$ cat config.mk
export PLATFORM = ihp-sg13g2
export DESIGN_NAME = time_set_ctrl_flat
export DESIGN_NICKNAME = d
export VERILOG_FILES = /design/src/rtl/time_set_ctrl_if.sv /design/src/rtl/time_set_ctrl.sv /design/src/flat_wrapper.sv
export SDC_FILE = /design/constraint.sdc
export NUM_CORES = 1
export LEC_CHECK = 0
export ABC_AREA = 1
export BUFFER_PORTS_ARGS = -buffer_cell sg13g2_buf_4
export CAP_MARGIN = 5
export CORE_MARGIN = 22
export CORE_UTILIZATION = 35
export CTS_CLUSTER_DIAMETER = 40
export DETAILED_ROUTE_END_ITERATION = 8
export PLACE_DENSITY = 0.64
export SLEW_MARGIN = 20
export SYNTH_ARGS = -nofsm -noshare
export SYNTH_HDL_FRONTEND = slang
export SYNTH_SLANG_ARGS = --single-unit
$ cat constraint.sdc
create_clock -name clk -period 1.6 [get_ports clk]
set_input_delay 0.08 -clock clk [delete_from_list [all_inputs] [get_ports clk]]
set_output_delay 0.08 -clock clk [all_outputs]
set_load 0.01 [all_outputs]
$ cat src/rtl/time_set_ctrl_if.sv
// Keypad time-setting bus: set-mode switch, keypad and load handshake
// between the clock counter (master side) and the setting controller.
interface time_set_ctrl_if;
  logic        set_mode;
  logic [9:0]  keypad;
  logic        load_ack;
  logic        load_valid;
  logic [23:0] load_time;
  logic [2:0]  cursor;
  logic        entry_active;
  logic        err;

  modport master (
    output set_mode, keypad, load_ack,
    input  load_valid, load_time, cursor, entry_active, err
  );

  modport slave (
    input  set_mode, keypad, load_ack,
    output load_valid, load_time, cursor, entry_active, err
  );
endinterface

$ cat src/rtl/time_set_ctrl.sv
// Time-setting controller: collects six BCD digits (HH:MM:SS) from a
// one-hot keypad, range-checks each digit against its position, and hands
// the completed time to the clock counter through a valid/ack handshake.
module time_set_ctrl #(
  parameter int TIMEOUT_CYC = 10000,
  parameter int ERR_HOLD    = 500
) (
  input logic           clk,
  input logic           rst,
  time_set_ctrl_if.slave bus
);

  localparam int TW = $clog2(TIMEOUT_CYC + 1);
  localparam int HW = $clog2(ERR_HOLD + 1);

  typedef enum logic [1:0] {IDLE, ENTRY, ERROR, LOAD} state_t;

  state_t        state;
  logic [9:0]    keypad_prev;
  logic          mode_prev;
  logic [3:0]    digits [6];
  logic [2:0]    cursor;
  logic [TW-1:0] tcnt;
  logic [HW-1:0] hcnt;
  logic          load_valid_q;
  logic          entry_active_q;
  logic          err_q;

  logic          key_event;
  logic [3:0]    key_digit;
  logic [3:0]    digit_limit;
  logic          key_valid;

  // A press counts only on a clean single key arriving from an all-released keypad.
  assign key_event = $onehot(bus.keypad) && (keypad_prev == 10'd0);

  // Encode the one-hot key lines into the digit value they represent.
  always_comb begin
    key_digit = 4'd0;
    for (int i = 0; i < 10; i++) begin
      if (bus.keypad[i]) key_digit = 4'(i);
    end
  end

  // Largest digit allowed at the current cursor; hour units cap at 3 once tens is 2.
  always_comb begin
    digit_limit = 4'd9;
    case (cursor)
      3'd0:    digit_limit = 4'd2;
      3'd1:    digit_limit = (digits[0] == 4'd2) ? 4'd3 : 4'd9;
      3'd2:    digit_limit = 4'd5;
      3'd4:    digit_limit = 4'd5;
      default: digit_limit = 4'd9;
    endcase
  end

  assign key_valid = (key_digit <= digit_limit);

  // Main controller: input history registers, entry FSM, digit buffer and registered outputs.
  always_ff @(posedge clk or posedge rst) begin
    if (rst) begin
      state          <= IDLE;
      keypad_prev    <= '0;
      mode_prev      <= 1'b0;
      cursor         <= '0;
      tcnt           <= '0;
      hcnt           <= '0;
      load_valid_q   <= 1'b0;
      entry_active_q <= 1'b0;
      err_q          <= 1'b0;
      for (int i = 0; i < 6; i++) digits[i] <= '0;
    end else begin
      keypad_prev <= bus.keypad;
      mode_prev   <= bus.set_mode;
      case (state)
        IDLE: begin
          if (bus.set_mode && !mode_prev) begin
            state          <= ENTRY;
            cursor         <= '0;
            tcnt           <= '0;
            entry_active_q <= 1'b1;
            for (int i = 0; i < 6; i++) digits[i] <= '0;
          end
        end
        ENTRY: begin
          if (!bus.set_mode) begin
            state          <= IDLE;
            cursor         <= '0;
            entry_active_q <= 1'b0;
          end else if (key_event) begin
            if (key_valid) begin
              digits[cursor] <= key_digit;
              tcnt           <= '0;
              if (cursor == 3'd5) begin
                state          <= LOAD;
                entry_active_q <= 1'b0;
                load_valid_q   <= 1'b1;
              end else begin
                cursor <= cursor + 3'd1;
              end
            end else begin
              state <= ERROR;
              hcnt  <= '0;
              err_q <= 1'b1;
            end
          end else if (tcnt == TW'(TIMEOUT_CYC - 1)) begin
            state          <= IDLE;
            cursor         <= '0;
            entry_active_q <= 1'b0;
          end else begin
            tcnt <= tcnt + 1'b1;
          end
        end
        ERROR: begin
          if (!bus.set_mode) begin
            state          <= IDLE;
            cursor         <= '0;
            entry_active_q <= 1'b0;
            err_q          <= 1'b0;
          end else if (hcnt == HW'(ERR_HOLD - 1)) begin
            state <= ENTRY;
            tcnt  <= '0;
            err_q <= 1'b0;
          end else begin
            hcnt <= hcnt + 1'b1;
          end
        end
        LOAD: begin
          if (bus.load_ack) begin
            state        <= IDLE;
            cursor       <= '0;
            load_valid_q <= 1'b0;
          end
        end
        default: state <= IDLE;
      endcase
    end
  end

  assign bus.load_valid   = load_valid_q;
  assign bus.load_time    = {digits[0], digits[1], digits[2], digits[3], digits[4], digits[5]};
  assign bus.cursor       = cursor;
  assign bus.entry_active = entry_active_q;
  assign bus.err          = err_q;

endmodule
$ cat src/flat_wrapper.sv
// flat-port wrapper written by rule: the top's interface ports become plain ports
module time_set_ctrl_flat 
#(
  parameter int TIMEOUT_CYC = 10000,
  parameter int ERR_HOLD    = 500
)
  (clk, rst, bus_set_mode, bus_keypad, bus_load_ack, bus_load_valid, bus_load_time, bus_cursor, bus_entry_active, bus_err);
  time_set_ctrl_if bus_i ();
  input logic clk;
  input logic rst;
  input wire logic [$bits(bus_i.set_mode)-1:0] bus_set_mode;
  input wire logic [$bits(bus_i.keypad)-1:0] bus_keypad;
  input wire logic [$bits(bus_i.load_ack)-1:0] bus_load_ack;
  output wire logic [$bits(bus_i.load_valid)-1:0] bus_load_valid;
  output wire logic [$bits(bus_i.load_time)-1:0] bus_load_time;
  output wire logic [$bits(bus_i.cursor)-1:0] bus_cursor;
  output wire logic [$bits(bus_i.entry_active)-1:0] bus_entry_active;
  output wire logic [$bits(bus_i.err)-1:0] bus_err;
  assign bus_i.set_mode = bus_set_mode;
  assign bus_i.keypad = bus_keypad;
  assign bus_i.load_ack = bus_load_ack;
  assign bus_load_valid = bus_i.load_valid;
  assign bus_load_time = bus_i.load_time;
  assign bus_cursor = bus_i.cursor;
  assign bus_entry_active = bus_i.entry_active;
  assign bus_err = bus_i.err;
  time_set_ctrl #(.TIMEOUT_CYC(TIMEOUT_CYC), .ERR_HOLD(ERR_HOLD)) u_core (.clk(clk), .rst(rst), .bus(bus_i));
endmodule
==> impl_metrics.tcl, run 1 <==
set metrics [dict create \
    outcome "finished, violations left" \
    failed_checks "fanout limit" \
    ys_top_cells_by_area "dfrbpq_1, nand2_1, nand3_1" \
    synth_largest_area_cell "dfrbpq_1" \
    fin_total_pwr_w 0.00461 \
    drv_fanout 1 \
    ys_top_cells_by_count "nand2_1, dfrbpq_1, nor2_1, nand3_1, inv_1" \
    switching_power_w 0.00103 \
    start_util_pct 35.4 \
    hold_class "input port to async pin" \
    drtPass1Iterations 4 \
    postLayoutCoreUtil_pct 44.3 \
    area_delta_synth_final_pct 25.0 \
    antenna_cells 0 \
    cp_num_buf_inv 0 \
    hpwl_mm 9.60 \
    io_buffers 43 \
    slowest_delay_ns 0.20 \
    setup_viol 0 \
    metal4_usage_pct 0 \
    intPower_w 0.00357 \
    grt_pass1_wl_mm 20.4 \
    busiest_layer "Metal2" \
    dpl_cell_area_sq_um 7390 \
    path_clk_slew_ns 0.03 \
    worst_setup_path_start_kind "register" \
    ys_seq_elements 66 \
    antenna_found_initial 0 \
    fin_nets 612 \
    vdd.ir_drop.worst_v 0.0281 \
    synth-xor-area-share_pct 0.661 \
    tightest_slew_ns 0.309 \
    hold_viol 0 \
    syn-num-nets 499 \
    period_share_pct 97.6 \
    drv_slew 0 \
    drive_gt1_share_pct 18.5 \
    synthMuxAreaShare_pct 0 \
    critPathTopFamily "simple AND/OR/NAND/NOR gates" \
    crit_arrival_ns 1.78 \
    ios 44 \
    grt_pass1_vias 3366 \
    final_cell_area_sq_um 8240 \
    rows 36 \
    p_clk_share_pct 27.5 \
    routabilityCongestion 0.512 \
    dieWidth_um 181 \
    dieArea_sq_um 32800 \
    fin_tns_setup_ns 0 \
    p_sw_share_pct 22.4 \
    routedWlPerCell_um 20.4 \
    combPwrFrac_pct 18.2 \
    cpMaxStageDelayCell "dfrbpq_2" \
    worstPathCellList "nand2_2, nor3_2, nand3_1, nor3_2, nand3_1, nor3_2, nand3_1, nand2_1, nor2_2, nand2_2, nand2_2" \
    nWellTaps 0 \
    synth.distinct_cells 25 \
    numCtsBuffers 17 \
    die_h_um 181 \
    grt_use_metal3_pct 8.14 \
    ant_nets 0 \
    critical_path_class "register to register" \
    yosysWarnings 1 \
    grt.metal2_usage_pct 13.7 \
    synthCells 485 \
    core_sq_um 18600 \
    clockRootBuffer "buf_4" \
    synth_comb_area_leader "simple AND/OR/NAND/NOR gates" \
    avgSynthCellArea_sq_um 13.6 \
    clock_latency_ns 0.33 \
    drtIter0Drc 148 \
    drc_errors 0 \
    cts_tree "built" \
    synth_compound_area_share_pct 3.30 \
    seqPwrFrac_pct 54.2 \
    ys.flop_type "dfrbpq_1" \
    timing.slew.headroom_pct 87.7 \
    min_period_ns 1.56 \
    overflow 0 \
    rsz0062_at_grt "yes" \
    track_usage_pct 5.29 \
    synthMostInstantiatedCell "nand2_1" \
    powerDensity_nw_per_um2 559 \
    vias 3403 \
    ctsHtreeMaxLevel 4 \
    clock_path_buffers 2 \
    synthesis.area_sq_um 6590 \
    path_max_fanout 5 \
    ys_seq_area_share_pct 49.1 \
    wl_mm 12.5 \
    grt_max_degree 17 \
    cp-end-kind "register" \
    total_leakage_power_nw 687 \
    fin_skew_ns 0.00492 \
    cts.sinks 66 \
    max_cap_viol_count 0 \
    synth-simple-area-share_pct 42.0 \
    synthDominantCellAreaShare_pct 49.1 \
    critical_path_required_ns 1.81 \
    fmax_mhz 640 \
    avgViaCountPerCell 5.58 \
]
cell type report:
cell class | count | area, sq um
clock buffers | 17 | 392
clock inverters | 14 | 76.2
fillers | 1171 | 10400
inverters | 46 | 267
multi-input cells | 365 | 3060
flip-flops and latches | 66 | 3240
repair buffers | 102 | 1200
worst register-to-register path, stage by stage (launching register included):
cell and delay, ns:
dfrbpq_2 0.20, nand2_2 0.07, nor3_2 0.16, nand3_1 0.20, nor3_2 0.17, nand3_1 0.19
nor3_2 0.20, nand3_1 0.11, nand2_1 0.06, nor2_2 0.03, nand2_2 0.03, nand2_2 0.03
layout by cell type, fill, tap and decap left out, types with 2 or more instances in the layout:
cell and n:
a21oi_1 12, a21oi_2 2, a22oi_1 2, and2_1 5, buf_1 35, buf_2 8
buf_4 48, buf_8 16, dfrbpq_1 61, dfrbpq_2 5, dlygate4sd3_1 12, inv_1 53
inv_2 6, nand2_1 160, nand2_2 9, nand2b_1 4, nand3_1 49, nand4_1 11
nor2_1 53, nor2_2 11, nor2b_1 4, nor2b_2 3, nor3_1 22, nor3_2 4
o21ai_1 7, or2_1 2, xnor2_1 3
registers in the layout, indices dropped and copies added (netlist names):
name / cells
u_core.bus.entry_active: 1
u_core.bus.err: 1
u_core.mode_prev: 1
u_core.bus.cursor: 3
u_core.bus.load_valid: 1
u_core.state: 2
u_core.bus.load_time: 24
u_core.tcnt: 14
u_core.keypad_prev: 10
u_core.hcnt: 9
per-stage QoR:
stage | cells | setup slack [ns] | hold WS (ns)
6_report | 610 | 0.0377 | 0.0217
5_1_grt | 610 | -0.0481 | 0.0190
4_1_cts | 595 | 0.0218 | 0.0121
3_5_place_dp | 552 | -0.0111 | 0.184
3_3_place_gp | 552 | 0.0837 | 0.184
2_1_floorplan | 485 | 0.158 | 0.112
what timing repair did:
| item | in CTS | in global routing |
|---|---|---|
| cloned | 0 | 0 |
| endpoints found under the setup margin | 4 | 42 |
| hold buffers | 12 | 0 |
| resized for setup | 1 | 20 |
| setup buffers | 1 | 15 |
| pin swaps | 2 | 19 |
| endpoints found under the hold margin | 12 | 0 |
final timing paths:
path / start / to / slack (ns) / cells past startpoint
max: u_core.tcnt[0] / u_core.tcnt[13] / 0.04 / 11
min: rst / u_core.keypad_prev[8] / 0.02 / 2
max reg2reg: u_core.tcnt[0] / u_core.tcnt[13] / 0.04 / 11
min reg2reg: u_core.bus.load_time[17] / u_core.bus.load_time[17] / 0.29 / 2
max in group asynchronous: rst / u_core.hcnt[8] / 0.97 / 5
min in group clk: bus_keypad[6] / u_core.keypad_prev[6] / 0.23 / 2
power groups by stage:
stage | registers (W) | logic [W] | clock network [W]
CTS | 0.00250 | 0.000806 | 0.00130
detailed placement | 0.00252 | 0.000786 | 0
global route | 0.00251 | 0.000951 | 0.00138
global placement | 0.00252 | 0.000773 | 0
finish | 0.00250 | 0.000840 | 0.00127
floorplan | 0.00252 | 0.000456 | 0
layer usage:
layer | vias to the layer above | wire [um]
Metal1 | 1844 | -
Metal2 | 1476 | 6710
Metal3 | 83 | 5350
Metal4 | 0 | 409
Metal5 | - | 0
cells by family (layout without fill, tap and decap cells):
kind of cell / count (synthesis) / count (layout)
XOR/XNOR: 3 / 3
AND/OR/NAND/NOR: 339 / 339
flip-flops: 66 / 66
AO/OA/AOI/OAI: 23 / 23
buffers and inverters: 54 / 179
No activity file was read; power rests on OpenSTA's default activity.
==> inputs of run 2 (changes only) <==
- SETUP_SLACK_MARGIN: not set -> 0.1
==> run 2 against run 1 <==
The flow still finishes with violations (fanout limit). Utilization up 2.2 points. Hold slack is essentially flat. Clock-buffer cell count did not move.
==> impl_metrics.tcl, run 2 (same netlist as run 1, synthesis figures left out) <==
set metrics [dict create \
    fin_total_pwr_w 0.00472 \
    drc_errors 0 \
    worst_setup_path_start_kind "register" \
    antenna_found_initial 0 \
    critical_path_class "register to register" \
    cts.sinks 66 \
    dieWidth_um 181 \
    drive_gt1_share_pct 22.4 \
    fin_nets 639 \
    max_cap_viol_count 0 \
    timing.slew.headroom_pct 87.4 \
    drtIter0Drc 194 \
    antenna_cells 0 \
    setup_viol 0 \
    routedWlPerCell_um 20.5 \
    wl_mm 13.1 \
    dieArea_sq_um 32800 \
    crit_arrival_ns 1.67 \
    vdd.ir_drop.worst_v 0.00850 \
    total_leakage_power_nw 669 \
    intPower_w 0.00365 \
    overflow 0 \
    clockRootBuffer "buf_4" \
    switching_power_w 0.00107 \
    path_clk_slew_ns 0.03 \
    track_usage_pct 5.32 \
    nWellTaps 0 \
    min_period_ns 1.45 \
    ctsHtreeMaxLevel 4 \
    drv_fanout 1 \
    hpwl_mm 9.60 \
    area_delta_synth_final_pct 31.4 \
    grt_pass1_wl_mm 20.5 \
    multi_input_area_sq_um 3160 \
    outcome "finished, violations left" \
    p_clk_share_pct 26.9 \
    rows 36 \
    tightest_slew_ns 0.316 \
    hold_viol 0 \
    period_share_pct 90.8 \
    final_common_cell "nand2_1" \
    nFillCells 1139 \
    routabilityCongestion 0.512 \
    p_sw_share_pct 22.6 \
    wl_metal2_mm 7.13 \
    ios 44 \
    die_h_um 181 \
    critical_path_required_ns 1.81 \
    drtPass1Iterations 4 \
    numCtsBuffers 17 \
    fin_skew_ns 0.00506 \
    rsz0062_at_grt "yes" \
    ff_latch_area_sq_um 3240 \
    dr_wl_metal3_mm 5.40 \
    clock_path_buffers 2 \
    path_max_fanout 5 \
    dr_wl_metal4_um 522 \
    cts_tree "built" \
    seqPwrFrac_pct 53.0 \
    powerDensity_nw_per_um2 545 \
    fin_tns_setup_ns 0 \
    ant_nets 0 \
    failed_checks "fanout limit" \
    start_util_pct 35.4 \
    grt_max_degree 17 \
    avgViaCountPerCell 5.53 \
    io_buffers 43 \
    largest_reg_flops 24 \
    grt_pass1_vias 3384 \
    clock_latency_ns 0.33 \
    layout_common_cells "nand2_1, dfrbpq_1, buf_1" \
    combPwrFrac_pct 20.1 \
    vias 3520 \
    hold_class "input port to async pin" \
    fmax_mhz 688 \
    drv_slew 0 \
    core_sq_um 18600 \
    cp-end-kind "register" \
]
run 2: changes by cell type in the layout (fill, tap and decap cells not counted), moves of 5 or more:
| cell | previous run | this run |
|---|---|---|
| nor3_1 | 22 | 17 |
| buf_4 | 48 | 42 |
| buf_8 | 16 | 26 |
| dlygate4sd2_1 | 0 | 6 |
| nor2_2 | 11 | 18 |
| nor3_2 | 4 | 9 |
| dlygate4sd3_1 | 12 | 6 |
| nor2_1 | 53 | 46 |
| nand2_1 | 160 | 151 |
| nand2_2 | 9 | 18 |
| buf_1 | 35 | 59 |
run 2: worst paths after layout:
check	endpoint	start	cells after the start	slack, ns
worst max-delay path	u_core.bus.load_time[11]	u_core.bus.cursor[0]	13	0.15
worst min-delay path	u_core.keypad_prev[8]	rst	2	0.02
worst max register to register	u_core.bus.load_time[11]	u_core.bus.cursor[0]	13	0.15
worst min register to register	u_core.bus.load_time[7]	u_core.bus.load_time[7]	1	0.29
max in group asynchronous	u_core.hcnt[8]	rst	5	0.97
min in group clk	u_core.keypad_prev[4]	bus_keypad[4]	2	0.07
run 2: area by class of cell:
type                    count  share of cell area (%)
multi-input cells         365                    36.5
clock buffers              17                    4.53
inverters                  46                    3.21
flip-flops and latches     66                    37.4
repair buffers            129                    17.4
clock inverters            14                   0.880
run 2: metal layers:
layer / vias to the layer above / GRT usage (%) / part of all wire, %
Metal1: 1897 / - / -
Metal2: 1540 / 13.8 / 55
Metal3: 83 / 8.16 / 41
Metal4: 0 / 0 / 4.0
Metal5: - / 0 / 0
run 2: power groups by stage:
stage	clock [W]	sequential, W	combinational (W)
after floorplan	0	0.00252	0.000456
after global placement	0	0.00252	0.000773
after detailed placement	0	0.00252	0.000786
after CTS	0.00130	0.00250	0.000811
after global routing	0.00138	0.00251	0.00105
final	0.00127	0.00250	0.000946
run 2: critical path, stage by stage, from the launching register on:
cell and delay, ns:
dfrbpq_2 0.22, inv_4 0.04, nor3_2 0.12, nand4_1 0.15, nand2_1 0.08, nand2_1 0.08
nand2_2 0.04, nand2_2 0.06, nand3_1 0.06, buf_2 0.12, buf_1 0.09, nand3_1 0.17
nand2_1 0.07, nand2_1 0.05
run 2: stage by stage:
stage	worst slack, ns	utilization (%)	hold WS (ns)	std cells	cell area (sq um)
finish	0.147	46.5	0.0221	637	8660
detailed placement	-0.0111	39.7	0.184	552	7390
global route	0.00747	46.5	0.0190	637	8660
CTS	0.101	43.5	0.0121	598	8100
floorplan	0.158	-	0.112	485	6590
global placement	0.0837	39.7	0.184	552	7390
run 2: timing repair:
action / CTS / global route
endpoints found under the hold margin: 12 / 0
gates resized for setup: 6 / 64
pin swaps: 4 / 42
setup buffers: 3 / 39
endpoints found under the setup margin: 14 / 52
hold buffers: 12 / 0
==> inputs of run 3 (changes only) <==
- CORE_MARGIN: 22 -> 20
- PLACE_DENSITY: 0.64 -> 0.57
==> run 3 against run 2 <==
The flow still finishes with violations (fanout limit). Final area up 0.17%. Highest routed layer is now Metal5. Via count down 2.0%. Flip-flop and latch count unchanged. Die area down 4.4%. Non-clock buffer count down 1. Register-to-register slack about the same. Utilization up 1.4 points. Largest cell class unchanged. First-iteration DRC count down 4.6%. Sequential power about the same. Power up 0.37%.
==> impl_metrics.tcl, run 3 (same netlist as run 1, synthesis figures left out) <==
set metrics [dict create \
    ctsHtreeMaxLevel 4 \
    rsz0062_at_grt "yes" \
    track_usage_pct 5.72 \
    antenna_cells 0 \
    ios 44 \
    crit_arrival_ns 1.69 \
    slowest_delay_ns 0.36 \
    dieWidth_um 177 \
    switching_power_w 0.00108 \
    avgViaCountPerCell 5.42 \
    nWellTaps 0 \
    antenna_found_initial 0 \
    hpwl_mm 9.78 \
    fin_nets 638 \
    routedWlPerCell_um 20.3 \
    multi_input_area_sq_um 3180 \
    min_from "bus_keypad[6]" \
    grt_pass1_vias 3433 \
    vias 3450 \
    combPwrFrac_pct 20.5 \
    critPathTopFamily "buffers and inverters" \
    regToRegEndpoint "u_core.bus.cursor[1]" \
    setup_viol 0 \
    layout_common_cells "nand2_1, dfrbpq_1, buf_1" \
    start_util_pct 36.4 \
    largest_reg_flops 24 \
    die_h_um 177 \
    drv_slew 0 \
    fin_tns_setup_ns 0 \
    fin_total_pwr_w 0.00473 \
    intPower_w 0.00365 \
    grt_max_degree 17 \
    clock_path_buffers 2 \
    r2r_start "u_core.keypad_prev[3]" \
    worstPathCellList "dlygate4sd3_1, buf_4, inv_2, nand2b_1, nand2_2, nand3_1, xnor2_1, nand2_2, nor2_2, buf_1, nand3_1, buf_4, nand3_1, buf_2, nand2_2, nand2_1" \
    rows 35 \
    nFillCells 1111 \
    outcome "finished, violations left" \
    grt_use_metal3_pct 8.62 \
    timing.slew.headroom_pct 88.7 \
    worstHoldPathCells 2 \
    cts_tree "built" \
    powerDensity_nw_per_um2 546 \
    worst_setup_path_start_kind "input port" \
    tightest_slew_ns 0.284 \
    min_to "u_core.keypad_prev[6]" \
    metal4_usage_pct 0 \
    drc_errors 0 \
    fin_skew_ns 0.00756 \
    cp-end-kind "register" \
    failed_checks "fanout limit" \
    drive_gt1_share_pct 23.7 \
    hold_viol 0 \
    p_clk_share_pct 26.7 \
    holdWs_ns 0.0656 \
    cp_num_buf_inv 6 \
    cpMaxStageDelayCell "dlygate4sd3_1" \
    critical_path_required_ns 1.81 \
    numCtsBuffers 17 \
    clockRootBuffer "buf_4" \
    ant_nets 0 \
    vdd.ir_drop.worst_v 0.0211 \
    core_sq_um 18100 \
    routabilityCongestion 0.466 \
    path_max_fanout 5 \
    wl_mm 12.9 \
    period_share_pct 92.4 \
    dieArea_sq_um 31400 \
    hold_class "input port to register" \
    clock_latency_ns 0.33 \
    area_delta_synth_final_pct 31.6 \
    drv_fanout 1 \
    ff_latch_area_sq_um 3240 \
    grt_pass1_wl_mm 20.7 \
    cts.sinks 66 \
    max_cap_viol_count 0 \
    fmax_mhz 677 \
    drtIter0Drc 185 \
    path_clk_slew_ns 0.03 \
    io_buffers 43 \
    final_common_cell "nand2_1" \
    r2r_setup_slack_ns 0.15 \
    total_leakage_power_nw 632 \
    p_sw_share_pct 22.8 \
    seqPwrFrac_pct 52.8 \
    busiest_layer "Metal2" \
    overflow 0 \
    min_period_ns 1.48 \
    r2r_cells 13 \
    critical_path_class "input port to register" \
    drtPass1Iterations 4 \
    grt.metal2_usage_pct 15.0 \
]
==> run 3: area by class of cell <==
type | count | area share [%]
sequential | 66 | 37.4
multi-input combinational | 365 | 36.6
inverter | 46 | 3.18
clock buffer | 17 | 4.52
clock inverter | 14 | 0.879
timing repair buffer | 128 | 17.4
==> run 3: what timing repair did <==
| action | in CTS | in global routing |
|---|---|---|
| gates cloned | 0 | 0 |
| endpoints found under the setup margin | 25 | 53 |
| setup buffers | 1 | 35 |
| endpoints found under the hold margin | 13 | 0 |
| gates resized for setup | 3 | 69 |
| pin swaps | 2 | 36 |
| hold buffers | 13 | 0 |
==> run 3: layer usage <==
metal   wire (um)  vias to the layer above
Metal3       5410                       48
Metal5         26                        -
Metal2       7240                     1505
Metal4        256                        2
Metal1          -                     1895
==> run 3: worst max-delay path by stage <==
stage / to / from / cells past startpoint
2_1_floorplan: u_core.bus.cursor[0] / rst / 1
3_3_place_gp: u_core.bus.err / u_core.bus.cursor[2] / 13
3_5_place_dp: u_core.hcnt[4] / u_core.bus.cursor[2] / 13
4_1_cts: u_core.hcnt[5] / u_core.bus.cursor[0] / 14
5_1_grt: u_core.bus.cursor[1] / bus_keypad[5] / 16
6_report: u_core.bus.cursor[1] / bus_keypad[5] / 16
==> run 3: metrics by stage <==
step / cells / utilization [%] / setup slack (ns) / area [sq um]
6_report: 636 / 47.9 / 0.122 / 8670
5_1_grt: 636 / 47.9 / 0.0396 / 8670
4_1_cts: 601 / 44.8 / 0.109 / 8110
3_5_place_dp: 556 / 41.0 / 0.0613 / 7410
3_3_place_gp: 556 / 41.0 / 0.0656 / 7410
2_1_floorplan: 485 / - / 0.158 / 6590
==> run 3: worst register-to-register path: stages, from the launching register on <==
cell and delay [ns]:
dfrbpq_1 0.17, nor2_2 0.06, and2_1 0.10, nand3_1 0.09
nor3_2 0.12, nand2_2 0.14, nor2_2 0.16, buf_1 0.10
nand3_1 0.07, buf_4 0.10, nand3_1 0.05, buf_2 0.10
nand2_2 0.04, nand2_1 0.03
==> run 3: power by group through the flow <==
stage	Combinational (W)	Sequential [W]	Clock [W]
2_1_floorplan	0.000456	0.00252	0
6_report	0.000969	0.00250	0.00126
3_5_place_dp	0.000786	0.00252	0
3_3_place_gp	0.000774	0.00252	0
5_1_grt	0.00108	0.00251	0.00138
4_1_cts	0.000818	0.00250	0.00130
